<file path="config.mk">
export PLATFORM = asap7
export DESIGN_NAME = rf_load_ctrl_flat
export DESIGN_NICKNAME = d
export VERILOG_FILES = /design/src/rtl/rf_load_ctrl_if.sv /design/src/rtl/rf_load_ctrl.sv /design/src/flat_wrapper.sv
export SDC_FILE = /design/constraint.sdc
export NUM_CORES = 1
export LEC_CHECK = 0
export BUFFER_PORTS_ARGS = -buffer_cell BUFx2_ASAP7_75t_R
export CORE_UTILIZATION = 49
export CORNER = BC
export CTS_CLUSTER_DIAMETER = 8
export DETAILED_ROUTE_END_ITERATION = 8
export GPL_TIMING_DRIVEN = 0
export MAX_ROUTING_LAYER = M5
export PLACE_DENSITY = 0.81
export SLEW_MARGIN = 20
export SYNTH_ARGS = -nofsm -noshare
export SYNTH_HDL_FRONTEND = slang
export SYNTH_SLANG_ARGS = --single-unit
</file>
<file path="constraint.sdc">
# times in ps, capacitances in fF
create_clock -name clk -period 220 [get_ports clk]
set_input_delay 11 -clock clk [delete_from_list [all_inputs] [get_ports clk]]
set_output_delay 11 -clock clk [all_outputs]
set_load 2 [all_outputs]
</file>
<file path="src/rtl/rf_load_ctrl_if.sv">
// Row-load bus between rf_load_ctrl and its environment: input row stream,
// register-file write port and multiplier launch/complete handshake.
interface rf_load_ctrl_if #(
    parameter int WIDTH = 8
);
    // Row stream: a row transfers on every rising edge where in_valid && in_ready.
    // in_valid and in_data come from the source; in_ready comes from the controller.
    // The controller raises in_ready only in LOAD, independent of in_valid.
    logic                 in_valid;
    logic                 in_ready;
    logic [8*WIDTH-1:0]   in_data;
    logic                 rf_enable;
    logic                 rf_write;
    logic [2:0]           rf_idx;
    logic [8*WIDTH-1:0]   rf_data;
    logic                 mac_start;
    logic                 mac_done;

    modport master (
        input  in_valid, in_data, mac_done,
        output in_ready, rf_enable, rf_write, rf_idx, rf_data, mac_start
    );

    modport slave (
        output in_valid, in_data, mac_done,
        input  in_ready, rf_enable, rf_write, rf_idx, rf_data, mac_start
    );
endinterface

</file>
<file path="src/rtl/rf_load_ctrl.sv">
// Loads ROWS rows into a register file, launches the multiply and waits for it.
// Optional WAIT watchdog with sticky error flag: define RF_LOAD_TIMEOUT_EN.
module rf_load_ctrl #(
    parameter int ROWS    = 8,
    parameter int WIDTH   = 8,
    parameter int TIMEOUT = 1023
) (
    input  logic          clk,
    input  logic          rst_n,
    input  logic          start,
    input  logic          abort,
    rf_load_ctrl_if.master bus,
    output logic          busy,
    output logic          done,
    output logic          error,
    output logic [2:0]    state_dbg
);
    localparam int CW = (ROWS > 1) ? $clog2(ROWS) : 1;
    localparam logic [CW-1:0] LAST_ROW = CW'(ROWS - 1);

    if (ROWS < 1 || ROWS > 8 || TIMEOUT < 1) begin : g_bad_param
        $error("rf_load_ctrl: ROWS must be 1..8 and TIMEOUT at least 1");
    end

    typedef enum logic [2:0] {
        IDLE  = 3'd0,
        LOAD  = 3'd1,
        START = 3'd2,
        WAIT  = 3'd3,
        DONE  = 3'd4
    } state_t;

    state_t        state, state_next;
    logic [CW-1:0] row_cnt;
    logic          handshake;
    logic          wr;
    logic          accept;
    logic          timeout;

    assign handshake = bus.in_valid && (state == LOAD);
    // A handshake that coincides with abort is dropped, so it never writes.
    assign wr        = handshake && !abort;
    assign accept    = (state == IDLE) && start && !abort;
    assign state_dbg = state;

    always_ff @(posedge clk) begin
        if (!rst_n) state <= IDLE;
        else        state <= state_next;
    end

    always_comb begin
        state_next    = state;
        bus.in_ready  = 1'b0;
        bus.mac_start = 1'b0;
        done          = 1'b0;
        busy          = (state != IDLE);
        case (state)
            IDLE:  if (start) state_next = LOAD;
            LOAD: begin
                bus.in_ready = 1'b1;
                if (handshake && row_cnt == LAST_ROW) state_next = START;
            end
            START: begin
                bus.mac_start = 1'b1;
                state_next    = WAIT;
            end
            WAIT: begin
                if (bus.mac_done)  state_next = DONE;
                else if (timeout)  state_next = IDLE;
            end
            DONE: begin
                done       = 1'b1;
                state_next = IDLE;
            end
            default: state_next = IDLE;
        endcase
        if (abort) state_next = IDLE;
    end

    always_ff @(posedge clk) begin
        if (!rst_n) begin
            row_cnt       <= '0;
            bus.rf_enable <= 1'b0;
            bus.rf_write  <= 1'b0;
            bus.rf_idx    <= 3'd0;
            bus.rf_data   <= '0;
        end else begin
            bus.rf_enable <= wr;
            bus.rf_write  <= wr;
            if (wr) begin
                bus.rf_idx  <= 3'(row_cnt);
                bus.rf_data <= bus.in_data;
            end
            // The last row leaves row_cnt at ROWS-1; the next start clears it.
            if (abort || accept)
                row_cnt <= '0;
            else if (wr && row_cnt != LAST_ROW)
                row_cnt <= row_cnt + 1'b1;
        end
    end

`ifdef RF_LOAD_TIMEOUT_EN
    localparam int WDW = (TIMEOUT > 1) ? $clog2(TIMEOUT + 1) : 1;
    logic [WDW-1:0] watchdog;

    // The TIMEOUT-th WAIT cycle without mac_done gives up on the multiplier.
    assign timeout = (state == WAIT) && !bus.mac_done && (watchdog == WDW'(TIMEOUT - 1));

    always_ff @(posedge clk) begin
        if (!rst_n) begin
            watchdog <= '0;
            error    <= 1'b0;
        end else begin
            if (state == START)     watchdog <= '0;
            else if (state == WAIT) watchdog <= watchdog + 1'b1;
            if (!abort) begin
                if (timeout)     error <= 1'b1;
                else if (accept) error <= 1'b0;
            end
        end
    end
`else
    assign timeout = 1'b0;
    assign error   = 1'b0;
`endif

endmodule

</file>
<file path="src/flat_wrapper.sv">
// flat-port wrapper written by rule: the top's interface ports become plain ports
module rf_load_ctrl_flat 
#(
    parameter int ROWS    = 8,
    parameter int WIDTH   = 8,
    parameter int TIMEOUT = 1023
)
  (clk, rst_n, start, abort, busy, done, error, state_dbg, bus_in_valid, bus_in_data, bus_mac_done, bus_in_ready, bus_rf_enable, bus_rf_write, bus_rf_idx, bus_rf_data, bus_mac_start);
  rf_load_ctrl_if #(.WIDTH(WIDTH)) bus_i ();
  input  logic clk;
  input  logic rst_n;
  input  logic start;
  input  logic abort;
  output logic busy;
  output logic done;
  output logic error;
  output logic [2:0] state_dbg;
  input wire logic [$bits(bus_i.in_valid)-1:0] bus_in_valid;
  input wire logic [$bits(bus_i.in_data)-1:0] bus_in_data;
  input wire logic [$bits(bus_i.mac_done)-1:0] bus_mac_done;
  output wire logic [$bits(bus_i.in_ready)-1:0] bus_in_ready;
  output wire logic [$bits(bus_i.rf_enable)-1:0] bus_rf_enable;
  output wire logic [$bits(bus_i.rf_write)-1:0] bus_rf_write;
  output wire logic [$bits(bus_i.rf_idx)-1:0] bus_rf_idx;
  output wire logic [$bits(bus_i.rf_data)-1:0] bus_rf_data;
  output wire logic [$bits(bus_i.mac_start)-1:0] bus_mac_start;
  assign bus_i.in_valid = bus_in_valid;
  assign bus_i.in_data = bus_in_data;
  assign bus_i.mac_done = bus_mac_done;
  assign bus_in_ready = bus_i.in_ready;
  assign bus_rf_enable = bus_i.rf_enable;
  assign bus_rf_write = bus_i.rf_write;
  assign bus_rf_idx = bus_i.rf_idx;
  assign bus_rf_data = bus_i.rf_data;
  assign bus_mac_start = bus_i.mac_start;
  rf_load_ctrl #(.ROWS(ROWS), .WIDTH(WIDTH), .TIMEOUT(TIMEOUT)) u_core (.clk(clk), .rst_n(rst_n), .start(start), .abort(abort), .bus(bus_i), .busy(busy), .done(done), .error(error), .state_dbg(state_dbg));
endmodule
</file>
Word-level counts from Yosys, hierarchy flattened
Cells that the tools add are included.
{"block": "totals", "ff_bits": 74, "input_bits": 70, "out_inout_bits": 77, "elab_cells": 36}
{"block": "classes", "n_addsub": 1, "n_eq_ne": 9, "mux": 7, "bitwise": 1, "n_reduce_logical": 13}
{"op": "$pmux W3 S4", "n": 1}
{"op": "$mux W3", "n": 3}
{"op": "$eq A3 B2 Y1 const B", "n": 2}
{"op": "$eq A3 B3 Y1 const B", "n": 2}
{"op": "$logic_and A1 B1 Y1", "n": 6}
{"op": "$ne A2 B2 Y1 const B", "n": 3}
{"op": "$reduce_or A2 Y1", "n": 2}
{"op": "$add A3 B1 Y3 const B", "n": 1}
{"op": "$eq A3 B1 Y1 const B", "n": 1}
{"op": "$logic_not A3 Y1", "n": 1}
{"op": "$mux W1", "n": 3}
{"op": "$ne A3 B3 Y1 const B", "n": 1}
{"op": "$reduce_and A3 Y1", "n": 1}
{"op": "$reduce_bool A3 Y1", "n": 1}
{"op": "$logic_not A1 Y1", "n": 1}
{"op": "$logic_or A1 B1 Y1", "n": 1}
{"op": "$not A1 Y1", "n": 1}

Logic depth before layout (Yosys ltp)
Gate-level depths: netlist (run 1).
{"block": "depth", "ltp_word": 5, "depth_mapped": 6, "ltp_nobuf": 4}

Worst setup path before layout (run 1)
Ideal clock, no wire load.
{"block": "synth_path", "kind": "register to register", "from": "register u_core.state[1] (netlist: u_core.state_dbg[1])", "to": "register, netlist name u_core.bus.rf_data[0]", "setup_ps": 10.1, "t_arrival_ps": 173.2, "required_ps": 209.9, "path_slack_ps": 36.7, "path_stages_with_launch": 7, "n_path_buf": 2, "synth_period_minus_slack_ps": 183.3, "path_cell_list": "DFFHQNx1 > INVx5 > OR5x1 > BUFx6f > BUFx6f > OR2x2 > OA211x2"}
{"block": "synth_via", "elab_chain_len": 3}
{"item": "start, declared", "line": "rf_load_ctrl.sv:33", "rtl": "state_t state, state_next;"}
{"item": "start signal, assigned", "line": "rf_load_ctrl.sv:48", "rtl": "else state <= state_next;"}
{"item": "$eq A3 B1 Y1", "line": "rf_load_ctrl.sv:40", "rtl": "assign handshake = bus.in_valid && (state == LOAD);"}
{"item": "$logic_and A1 B1 Y1", "line": "rf_load_ctrl.sv:40"}
{"item": "$logic_and A1 B1 Y1", "line": "rf_load_ctrl.sv:42", "rtl": "assign wr = handshake && !abort;"}
No other way between the ends.
A chain may end at the register's enable or synchronous reset.

Final worst setup path (run 1)
{"block": "layout_path", "from": "register u_core.state[1] (netlist: u_core.state_dbg[1])", "to": "register, netlist name u_core.bus.rf_data[4]"}
{"block": "layout_via", "elab_chain_len": 3}
{"item": "$eq A3 B1 Y1", "line": "rf_load_ctrl.sv:40"}
{"item": "$logic_and A1 B1 Y1", "line": "rf_load_ctrl.sv:40"}
{"item": "$logic_and A1 B1 Y1", "line": "rf_load_ctrl.sv:42"}
No other way between the ends.

==> results.sh, run 1 <==
export IMPL_io_buffers=145
export IMPL_slew_headroom_pct=83.9
export IMPL_wl_m2_um=419
export IMPL_switching_power_mw=0.239
export IMPL_synth_yosys_warnings=1
export IMPL_tightest_slew_ps=51.5
export IMPL_critical_path_cell_chain="INVx5 -> OR5x1 -> INVx1 -> BUFx3 -> BUFx3 -> OA211x2"
export IMPL_fmax_mhz=5140
export IMPL_rsz0062_at_grt="no"
export IMPL_leakage_nw=45.6
export IMPL_vdd_drop_max_mv=5.58
export IMPL_slowest_delay_ps=60
export IMPL_setup_viol=0
export IMPL_whs_ps=5.99
export IMPL_syn_nets=405
export IMPL_final_nets=632
export IMPL_pwr_share_seq_pct=53.2
export IMPL_yosysSeqAreaShare_pct=49.4
export IMPL_multi_input_area_um2=16.0
export IMPL_crit_fanout=10
export IMPL_clkTransAtPathRegs_ps=26
export IMPL_report_final_slew_viol_count=0
export IMPL_drive_above_1_share_pct=69.8
export IMPL_rows=34
export IMPL_m4WireLength_um=110
export IMPL_syn_avg_cell_area_um2=0.130
export IMPL_crit_buf_inv=4
export IMPL_p_int_mw=0.748
export IMPL_dr_pass1_iters=3
export IMPL_power_frac_comb_pct=12.9
export IMPL_start_util_pct=50.6
export IMPL_cts_sinks=74
export IMPL_grt_max_degree=13
export IMPL_fin_setup_tns_ps=0
export IMPL_syn_cell_area_um2=43.6
export IMPL_synth_seq_cells=74
export IMPL_routedWlPerCell_um=1.67
export IMPL_yosysUniqueCellTypes=23
export IMPL_drc_errors=0
export IMPL_drtAntennaViolNets=0
export IMPL_finalWorstPathRequiredPeriod_ps=194
export IMPL_power_mw=0.987
export IMPL_cp_top_family="buffers and inverters"
export IMPL_power_density_mw_per_mm2=15700
export IMPL_hold_viol_final=0
export IMPL_die_h_um=11.4
export IMPL_place_congestion=0.588
export IMPL_htreeDepth=3
export IMPL_chipWidth_um=11.4
export IMPL_fin_crit_sh_pct=88.4
export IMPL_pwr_share_clk_pct=33.9
export IMPL_num_vias=3734
export IMPL_syn_instance_count=335
export IMPL_final_common_cell="BUFx2"
export IMPL_switching_share_pct=24.2
export IMPL_min_path_type="in -> reg"
export IMPL_clock_skew_ps=3.84
export IMPL_cts_tree="done"
export IMPL_place_area_um2=56.2
export IMPL_dr_wl_m3_um=467
export IMPL_antenna_cells=0
export IMPL_drt_total_wl_um=1060
export IMPL_ios=147
export IMPL_drv_cap=0
export IMPL_utilization_pct=73.0
export IMPL_drt_iter0_markers=71
export IMPL_critPathMostFrequentCell="BUFx3"
export IMPL_core_area_um2=86.3
export IMPL_place_hpwl_um=745
export IMPL_stdcell_area_um2=63.0
export IMPL_arrival_ps=232
export IMPL_crit_type="reg -> reg"
export IMPL_outcome="completed"
export IMPL_viasPerCell=5.88
export IMPL_fill_cells=425
export IMPL_syn2layout_area_growth_pct=44.3
export IMPL_cts_made_buffers=9
export IMPL_cp_end_kind="flop"
export IMPL_cts_buffer_depth=2
export IMPL_cp_start_kind="flop"
export IMPL_clk_latency_ps=46
export IMPL_cts_root_buf="BUFx2"
export IMPL_crit_slowest_cell="DFFHQNx1"
export IMPL_required_ps=258
export IMPL_grt_pass1_vias=3715
export IMPL_layout_common_cells="BUFx2 (237), INVx1 (77), DFFHQNx1 (74), OA211x2 (70), OR2x2 (64)"
export IMPL_grt_use_total_pct=13.0
export IMPL_grt_pass1_wl_um=1720
export IMPL_grt_ovfl_total=0
export IMPL_cts_setup_buffers=0
export IMPL_regArea_um2=21.6
export IMPL_die_area_um2=131
## stage by stage
stage,setup slack [ps],instances
6_report,25.6,635
5_1_grt,18.7,635
4_1_cts,26.2,635
3_5_place_dp,26.9,548
3_3_place_gp,27.3,548
2_1_floorplan,36.7,335
## layout make-up
| cell class | instances | area share, % |
|---|---|---|
| flip-flops and latches | 74 | 34.3 |
| multi-input cells | 157 | 25.3 |
| repair buffers | 216 | 25.0 |
| inverters | 79 | 5.60 |
| plain buffers | 24 | 4.00 |
| well taps | 68 | 3.15 |
| clock buffers | 13 | 2.22 |
| clock inverters | 3 | 0.347 |
| tie cells | 1 | 0.0694 |
## flip-flops by register name, indices dropped and copies added, names as in the netlist
register and flops:
u_core.bus.rf_data 64, u_core.bus.rf_idx 3, u_core.row_cnt 3, u_core.state_dbg 3, u_core.bus.rf_enable 1
## layer usage
layer	up-vias	share of wire, %	global-route usage [%]
M1	1522	-	-
M2	1862	40	21.9
M3	271	44	18.5
M4	79	10	4.45
M5	0	5.7	4.32
M6	0	0	-
M7	-	0	-
## worst reg2reg max path: stages, from the launching register on
cell and delay (ps):
DFFHQNx1 60, INVx5 12, OR5x1 35, INVx1 13, BUFx3 21, BUFx3 23, OA211x2 23
## worst paths after layout
| check | slack, ps | endpoint | startpoint | cells past startpoint |
|---|---|---|---|---|
| worst min register to register | 49 | u_core.state_dbg[2] | u_core.state_dbg[2] | 1 |
| worst max-delay path | 26 | u_core.bus.rf_data[4] | u_core.state_dbg[1] | 6 |
| worst max register to register | 26 | u_core.bus.rf_data[4] | u_core.state_dbg[1] | 6 |
| worst min-delay path | 6 | u_core.row_cnt[2] | abort | 4 |
## cells by family after synthesis
| family | synth area share [%] |
|---|---|
| flops | 49.4 |
| buf+inv | 13.9 |
| other cells | 0.100 |
| compound gates | 19.4 |
| simple gates | 17.1 |
## timing repair
item                                   in CTS  in global routing
gates resized for setup                     0                  0
hold buffers                               71                  0
endpoints found under the hold margin      68                  0
## power by group through the flow
stage	clock [mW]	sequential, mW	combinational [mW]
after floorplan	0	0.545	0.0521
after global placement	0	0.546	0.0987
after detailed placement	0	0.546	0.0997
after CTS	0.338	0.525	0.127
after global routing	0.351	0.526	0.133
final	0.334	0.525	0.128
## synthesized netlist by cell type, drive strengths merged
| master | n | area, um2 |
|---|---|---|
| NOR2 | 1 | 0.0875 |
| AND3 | 5 | 0.452 |
| AND5 | 1 | 0.117 |
| OAI21 | 1 | 0.117 |
| AND2 | 1 | 0.0875 |
| AND4 | 3 | 0.306 |
| OA21 | 2 | 0.204 |
| DFFHQN | 74 | 21.6 |
| OR2 | 64 | 5.60 |
| TIELO | 1 | 0.0437 |
| OA211 | 70 | 8.16 |
| OR3 | 3 | 0.262 |
| INV | 79 | 3.53 |
| BUF | 24 | 2.52 |
| OR5 | 1 | 0.117 |
| NAND2 | 4 | 0.350 |
| OR4 | 1 | 0.102 |
Power figures use the tool's default switching activity.
==> run 2, diff against run 1 <==
--- a/config.mk
+++ b/config.mk
@@ -5,11 +5,12 @@
 export SDC_FILE = /design/constraint.sdc
 export NUM_CORES = 1
 export LEC_CHECK = 0
-export BUFFER_PORTS_ARGS = -buffer_cell BUFx2_ASAP7_75t_R
-export CORE_UTILIZATION = 49
+export ABC_AREA = 1
+export CORE_UTILIZATION = 63
 export CORNER = BC
 export CTS_CLUSTER_DIAMETER = 8
 export DETAILED_ROUTE_END_ITERATION = 8
+export DONT_BUFFER_PORTS = 1
 export GPL_TIMING_DRIVEN = 0
 export MAX_ROUTING_LAYER = M5
 export PLACE_DENSITY = 0.81
==> run 2 against run 1 <==
The flow now finishes with violations (negative hold slack). Area after synthesis increased by 15%. Critical path depth increased by 4. Sequential power increased by 2%. Via count increased by 8.2%.
==> results.sh, run 2 <==
export IMPL_cts_sinks=74
export IMPL_final_common_cell="BUFx2"
export IMPL_utilization_pct=89.5
export IMPL_syn_avg_cell_area_um2=0.141
export IMPL_tightest_slew_ps=54.2
export IMPL_syn2layout_area_growth_pct=36.9
export IMPL_grt_use_total_pct=13.8
export IMPL_clkTransAtPathRegs_ps=28
export IMPL_start_util_pct=65.4
export IMPL_clock_skew_ps=4.42
export IMPL_synth_area_leader_cell="DFFHQNx1"
export IMPL_die_area_um2=120
export IMPL_switching_share_pct=28.3
export IMPL_failed_checks="negative hold slack"
export IMPL_pwr_share_seq_pct=55.4
export IMPL_slew_headroom_pct=83.1
export IMPL_hold_path_end="u_core.bus.rf_data[35]"
export IMPL_yosysMostFrequentCell="NOR2x1"
export IMPL_outcome="complete, but fails checks"
export IMPL_min_path_type="in -> reg"
export IMPL_die_h_um=10.9
export IMPL_power_frac_comb_pct=14.6
export IMPL_crit_type="reg -> reg"
export IMPL_m4WireLength_um=122
export IMPL_layout_common_cells="BUFx2 (232), NOR2x1 (80), INVx1 (79), DFFHQNx1 (73), AOI211x1 (66)"
export IMPL_cp_start_kind="flop"
export IMPL_setup_viol=0
export IMPL_chipWidth_um=10.9
export IMPL_cts_root_buf="BUFx2"
export IMPL_dr_wl_m3_um=637
export IMPL_synth_async_reset_ratio_pct=0
export IMPL_io_buffers=0
export IMPL_cts_buffer_depth=2
export IMPL_syn_instance_count=358
export IMPL_drc_errors=0
export IMPL_switching_power_mw=0.272
export IMPL_ys_flop_type="DFFHQNx1"
export IMPL_crit_fanout=10
export IMPL_place_hpwl_um=697
export IMPL_power_density_mw_per_mm2=14000
export IMPL_p_int_mw=0.691
export IMPL_whs_ps=-12.4
export IMPL_rows=32
export IMPL_arrival_ps=254
export IMPL_reg2reg_depth=10
export IMPL_antenna_cells=0
export IMPL_top_register="u_core.bus.rf_data"
export IMPL_synth_top_cells_by_count="NOR2x1 (80), INVx1 (79), DFFHQNx1 (74)"
export IMPL_place_congestion=0.568
export IMPL_required_ps=260
export IMPL_rrSetupSlack_ps=6
export IMPL_grt_pass1_vias=3513
export IMPL_drt_total_wl_um=1270
export IMPL_fmax_mhz=4670
export IMPL_drive_above_1_share_pct=44.5
export IMPL_fin_setup_tns_ps=0
export IMPL_grt_pass1_wl_um=1650
export IMPL_core_area_um2=77.0
export IMPL_wl_m2_um=441
export IMPL_syn_nets=428
export IMPL_hold_viol_final=14
export IMPL_clk_latency_ps=47
export IMPL_finalWorstPathRequiredPeriod_ps=214
export IMPL_drtAntennaViolNets=0
export IMPL_cts_made_buffers=9
export IMPL_pwr_share_clk_pct=30.0
export IMPL_grt_ovfl_total=0
export IMPL_num_vias=4040
export IMPL_leakage_nw=39.4
export IMPL_dp_cells=422
export IMPL_htreeDepth=3
export IMPL_rr_startpoint="u_core.state_dbg[1]"
export IMPL_drv_cap=0
export IMPL_routedWlPerCell_um=1.97
export IMPL_final_nets=650
export IMPL_cp_end_kind="flop"
export IMPL_fill_cells=243
export IMPL_fin_crit_sh_pct=97.3
export IMPL_min_path_cells=4
export IMPL_report_final_slew_viol_count=0
export IMPL_syn_cell_area_um2=50.3
export IMPL_r2r_end="u_core.bus.rf_data[12]"
export IMPL_dr_pass1_iters=4
export IMPL_yosysUniqueCellTypes=21
export IMPL_ios=147
export IMPL_drt_iter0_markers=51
export IMPL_synthTopCellsByArea="DFFHQNx1 (43%), AOI211x1 (23%), NOR2x1 (14%)"
export IMPL_grt_max_degree=13
export IMPL_largest_register_ffs=64
export IMPL_yosysSeqAreaShare_pct=42.9
export IMPL_vdd_drop_max_mv=5.82
export IMPL_hold_start="bus_in_data[35]"
export IMPL_cts_tree="done"
export IMPL_synth_seq_cells=74
export IMPL_fin_cells=648
export IMPL_synth_yosys_warnings=1
export IMPL_yosys_area_top_type_share_pct=42.9
export IMPL_viasPerCell=6.23
==> run 2: routing by layer <==
metal	global-route usage [%]	share of wire [%]
M2	21.8	35
M4	4.52	9.6
M7	-	0
M3	20.4	50
M5	5.42	5.7
M6	-	0
==> run 2: power by group through the flow <==
stage	combinational, mW	clock [mW]	sequential, mW
final	0.141	0.289	0.534
after global routing	0.146	0.299	0.535
after CTS	0.107	0.286	0.533
after detailed placement	0.0819	0	0.553
after global placement	0.0814	0	0.553
after floorplan	0.0749	0	0.552
==> run 2: worst max-delay path: stages, from the launching register on <==
cell,delay [ps]
DFFHQNx1,41
BUFx6f,18
INVx5,11
NOR3x2,18
NAND2x2,18
BUFx6f,23
BUFx12f,18
NOR2x1,10
BUFx2,15
AOI211x1,11
BUFx2,17
==> run 2: layout make-up <==
type	instances	area (um2)	share of cell area, %
clock buffers	11	0.962	1.40
tie cells	1	0.0437	0.0635
flip-flops and latches	74	21.6	31.3
plain buffers	25	3.00	4.36
repair buffers	211	15.4	22.3
inverters	82	3.67	5.33
clock inverters	4	0.321	0.466
well taps	64	1.87	2.71
multi-input cells	176	22.0	32.0
==> run 2: cell families (layout without fill, tap and decap cells) <==
logic type             Yosys count  after routing  synth area share, %
AOI/OAI and AO/OA               78             78                 25.7
buffers and inverters          107            333                 13.3
DFF                             74             74                 42.9
other                            1              1               0.0869
and+or+nand+nor                 98             98                 18.1
==> run 2: worst max path at each step <==
stage	start	to	cells past startpoint
6_report	u_core.state_dbg[1]	u_core.bus.rf_data[12]	10
5_1_grt	u_core.state_dbg[1]	u_core.bus.rf_data[12]	10
3_5_place_dp	u_core.state_dbg[2]	u_core.bus.rf_data[30]	7
2_1_floorplan	u_core.state_dbg[2]	u_core.bus.rf_data[27]	7
4_1_cts	u_core.state_dbg[2]	u_core.bus.rf_data[30]	9
3_3_place_gp	u_core.state_dbg[2]	u_core.bus.rf_data[31]	7
==> run 2: stage by stage <==
| stage | cell area (um2) | power (mW) | setup WS, ps |
|---|---|---|---|
| final | 68.9 | 0.963 | 5.89 |
| after global placement | 52.2 | 0.635 | 35.0 |
| after floorplan | 50.3 | 0.627 | 49.9 |
| after detailed placement | 52.2 | 0.635 | 33.6 |
| after global routing | 68.9 | 0.980 | -0.239 |
| after CTS | 60.9 | 0.926 | 7.24 |
==> run 2: repair_timing <==
item,in CTS,in global routing
hold buffers,101,109
gates resized for setup,0,1
setup endpoints to repair,0,9
setup buffers,0,1
hold endpoints to repair,73,63
==> run 3, diff against run 2 <==
--- a/config.mk
+++ b/config.mk
@@ -6,14 +6,17 @@
 export NUM_CORES = 1
 export LEC_CHECK = 0
 export ABC_AREA = 1
-export CORE_UTILIZATION = 63
+export CELL_PAD_IN_SITES_DETAIL_PLACEMENT = 1
+export CELL_PAD_IN_SITES_GLOBAL_PLACEMENT = 1
+export CORE_ASPECT_RATIO = 0.8
+export CORE_UTILIZATION = 48
 export CORNER = BC
 export CTS_CLUSTER_DIAMETER = 8
 export DETAILED_ROUTE_END_ITERATION = 8
 export DONT_BUFFER_PORTS = 1
 export GPL_TIMING_DRIVEN = 0
 export MAX_ROUTING_LAYER = M5
-export PLACE_DENSITY = 0.81
+export PLACE_DENSITY_LB_ADDON = 0.1
 export SLEW_MARGIN = 20
 export SYNTH_ARGS = -nofsm -noshare
 export SYNTH_HDL_FRONTEND = slang
==> run 3 against run 2 <==
The run still ends with negative hold slack unresolved. Highest routed layer unchanged. Global-route usage down 1.4 points. First-iteration DRC count down 24%. Register-to-register slack better by 3 ps. Sequential power about the same. Die area up 25%. Worst hold slack better by 12 ps. Largest power group unchanged. Combinational power about the same. Via count up 0.69%. Clock power up 46%. Count of clock-buffer cells in the layout up 3. Routed wire length up 15%.
==> results.sh, run 3 (synthesis gave the netlist of run 2 again) <==
export IMPL_multi_input_area_um2=22.0
export IMPL_worst_slack_ps=8.95
export IMPL_grt_max_degree=13
export IMPL_viasPerCell=6.25
export IMPL_layout_common_cells="BUFx2 (222), NOR2x1 (80), INVx1 (79), DFFHQNx1 (73), AOI211x1 (66)"
export IMPL_place_ws_ps=35.6
export IMPL_setup_viol=0
export IMPL_cts_buffer_depth=2
export IMPL_required_ps=260
export IMPL_clock_skew_ps=2.95
export IMPL_regArea_um2=21.6
export IMPL_io_buffers=0
export IMPL_cp_end_kind="flop"
export IMPL_vdd_drop_max_mv=4.60
export IMPL_min_path_type="in -> reg"
export IMPL_start_util_pct=49.6
export IMPL_num_vias=4068
export IMPL_final_common_cell="BUFx2"
export IMPL_hold_start="bus_in_data[32]"
export IMPL_reg2reg_depth=10
export IMPL_crit_type="reg -> reg"
export IMPL_min_path_cells=5
export IMPL_drtAntennaViolNets=0
export IMPL_place_congestion=0.577
export IMPL_fin_crit_sh_pct=95.9
export IMPL_grt_use_total_pct=12.4
export IMPL_ios=147
export IMPL_rrSetupSlack_ps=9
export IMPL_final_nets=650
export IMPL_grt_ovfl_total=0
export IMPL_drt_total_wl_um=1470
export IMPL_grt_pass1_wl_um=1780
export IMPL_power_density_mw_per_mm2=15700
export IMPL_report_final_slew_viol_count=0
export IMPL_fmax_mhz=4740
export IMPL_rsz0062_at_grt="no"
export IMPL_hold_path_end="u_core.bus.rf_data[32]"
export IMPL_r2r_end="u_core.bus.rf_data[29]"
export IMPL_outcome="complete, but fails checks"
export IMPL_drive_above_1_share_pct=44.6
export IMPL_grt_pass1_vias=3615
export IMPL_cts_made_buffers=9
export IMPL_largest_register_ffs=64
export IMPL_failed_checks="negative hold slack"
export IMPL_cp_start_kind="flop"
export IMPL_drt_iter0_markers=39
export IMPL_pwr_share_seq_pct=48.7
export IMPL_cts_root_buf="BUFx4"
export IMPL_antenna_cells=0
export IMPL_clk_latency_ps=47
export IMPL_rows=33
export IMPL_power_frac_comb_pct=13.0
export IMPL_chipWidth_um=13.5
export IMPL_dr_pass1_iters=2
export IMPL_cts_tree="done"
export IMPL_die_area_um2=150
export IMPL_routedWlPerCell_um=2.26
export IMPL_drv_cap=0
export IMPL_leakage_nw=40.3
export IMPL_place_hpwl_um=752
export IMPL_whs_ps=-0.0188
export IMPL_htreeDepth=3
export IMPL_die_h_um=11.2
export IMPL_crit_fanout=10
export IMPL_place_area_um2=52.3
export IMPL_fin_setup_tns_ps=0
export IMPL_syn2layout_area_growth_pct=38.6
export IMPL_top_register="u_core.bus.rf_data"
export IMPL_arrival_ps=251
export IMPL_hold_viol_final=1
export IMPL_tightest_slew_ps=55.3
export IMPL_core_area_um2=102
export IMPL_drc_errors=0
export IMPL_slew_headroom_pct=82.7
export IMPL_fill_cells=823
export IMPL_p_int_mw=0.825
export IMPL_stdcell_area_um2=69.8
export IMPL_switching_share_pct=24.9
export IMPL_cts_sinks=74
export IMPL_switching_power_mw=0.274
export IMPL_clkTransAtPathRegs_ps=18
export IMPL_pwr_share_clk_pct=38.3
export IMPL_finalWorstPathRequiredPeriod_ps=211
export IMPL_rr_startpoint="u_core.state_dbg[1]"
run 3: how the worst max path moves through the flow:
stage	slack (ps)	start	cells after the start	end
after floorplan	50	u_core.state_dbg[2]	7	u_core.bus.rf_data[27]
after global placement	36	u_core.state_dbg[2]	7	u_core.bus.rf_data[32]
after detailed placement	36	u_core.state_dbg[2]	7	u_core.bus.rf_data[32]
after CTS	9	u_core.state_dbg[2]	9	u_core.bus.rf_data[32]
after global routing	1	u_core.state_dbg[1]	10	u_core.bus.rf_data[35]
final	9	u_core.state_dbg[1]	10	u_core.bus.rf_data[29]
run 3: power groups by stage:
stage,combinational [mW],sequential (mW),clock (mW)
finish,0.143,0.535,0.421
global route,0.149,0.535,0.437
CTS,0.109,0.535,0.421
detailed placement,0.0828,0.553,0
global placement,0.0823,0.553,0
floorplan,0.0749,0.552,0
run 3: per-stage QoR:
stage	std cells	utilization [%]	hold WS [ps]	power, mW
floorplan	358	-	11.2	0.627
global placement	424	51.5	11.9	0.636
detailed placement	424	51.5	11.9	0.636
CTS	541	60.8	-35.9	1.06
global route	651	68.7	-0.928	1.12
finish	651	68.7	-0.0188	1.10
run 3: layer usage:
| layer | routed length (um) | vias up | global-route usage [%] |
|---|---|---|---|
| M4 | 120 | 100 | 4.90 |
| M1 | - | 1562 | - |
| M5 | 91 | 0 | 5.10 |
| M7 | 0 | - | - |
| M2 | 505 | 2160 | 19.4 |
| M3 | 753 | 246 | 17.6 |
| M6 | 0 | 0 | - |
run 3: critical path: stages, from the launching register on:
cell and delay (ps):
DFFHQNx1 39, BUFx6f 19, INVx5 11, NOR3x2 18
NAND2x2 17, BUFx6f 22, BUFx12f 19, NOR2x1 8
BUFx2 15, AOI211x1 12, BUFx2 18
run 3: cell type report:
type | instances | share of cell area, %
Buffer | 25 | 4.30
Clock buffer | 14 | 2.82
Clock inverter | 2 | 0.209
Inverter | 82 | 5.26
Multi-Input combinational cell | 176 | 31.6
Sequential cell | 74 | 30.9
Tap cell | 66 | 2.76
Tie cell | 1 | 0.0627
Timing Repair Buffer | 211 | 22.1
run 3: repair_timing:
action	in CTS	in global routing
hold buffers	101	109
setup buffers	0	1
endpoints found under the setup margin	0	10
endpoints found under the hold margin	73	52
gates resized for setup	0	1
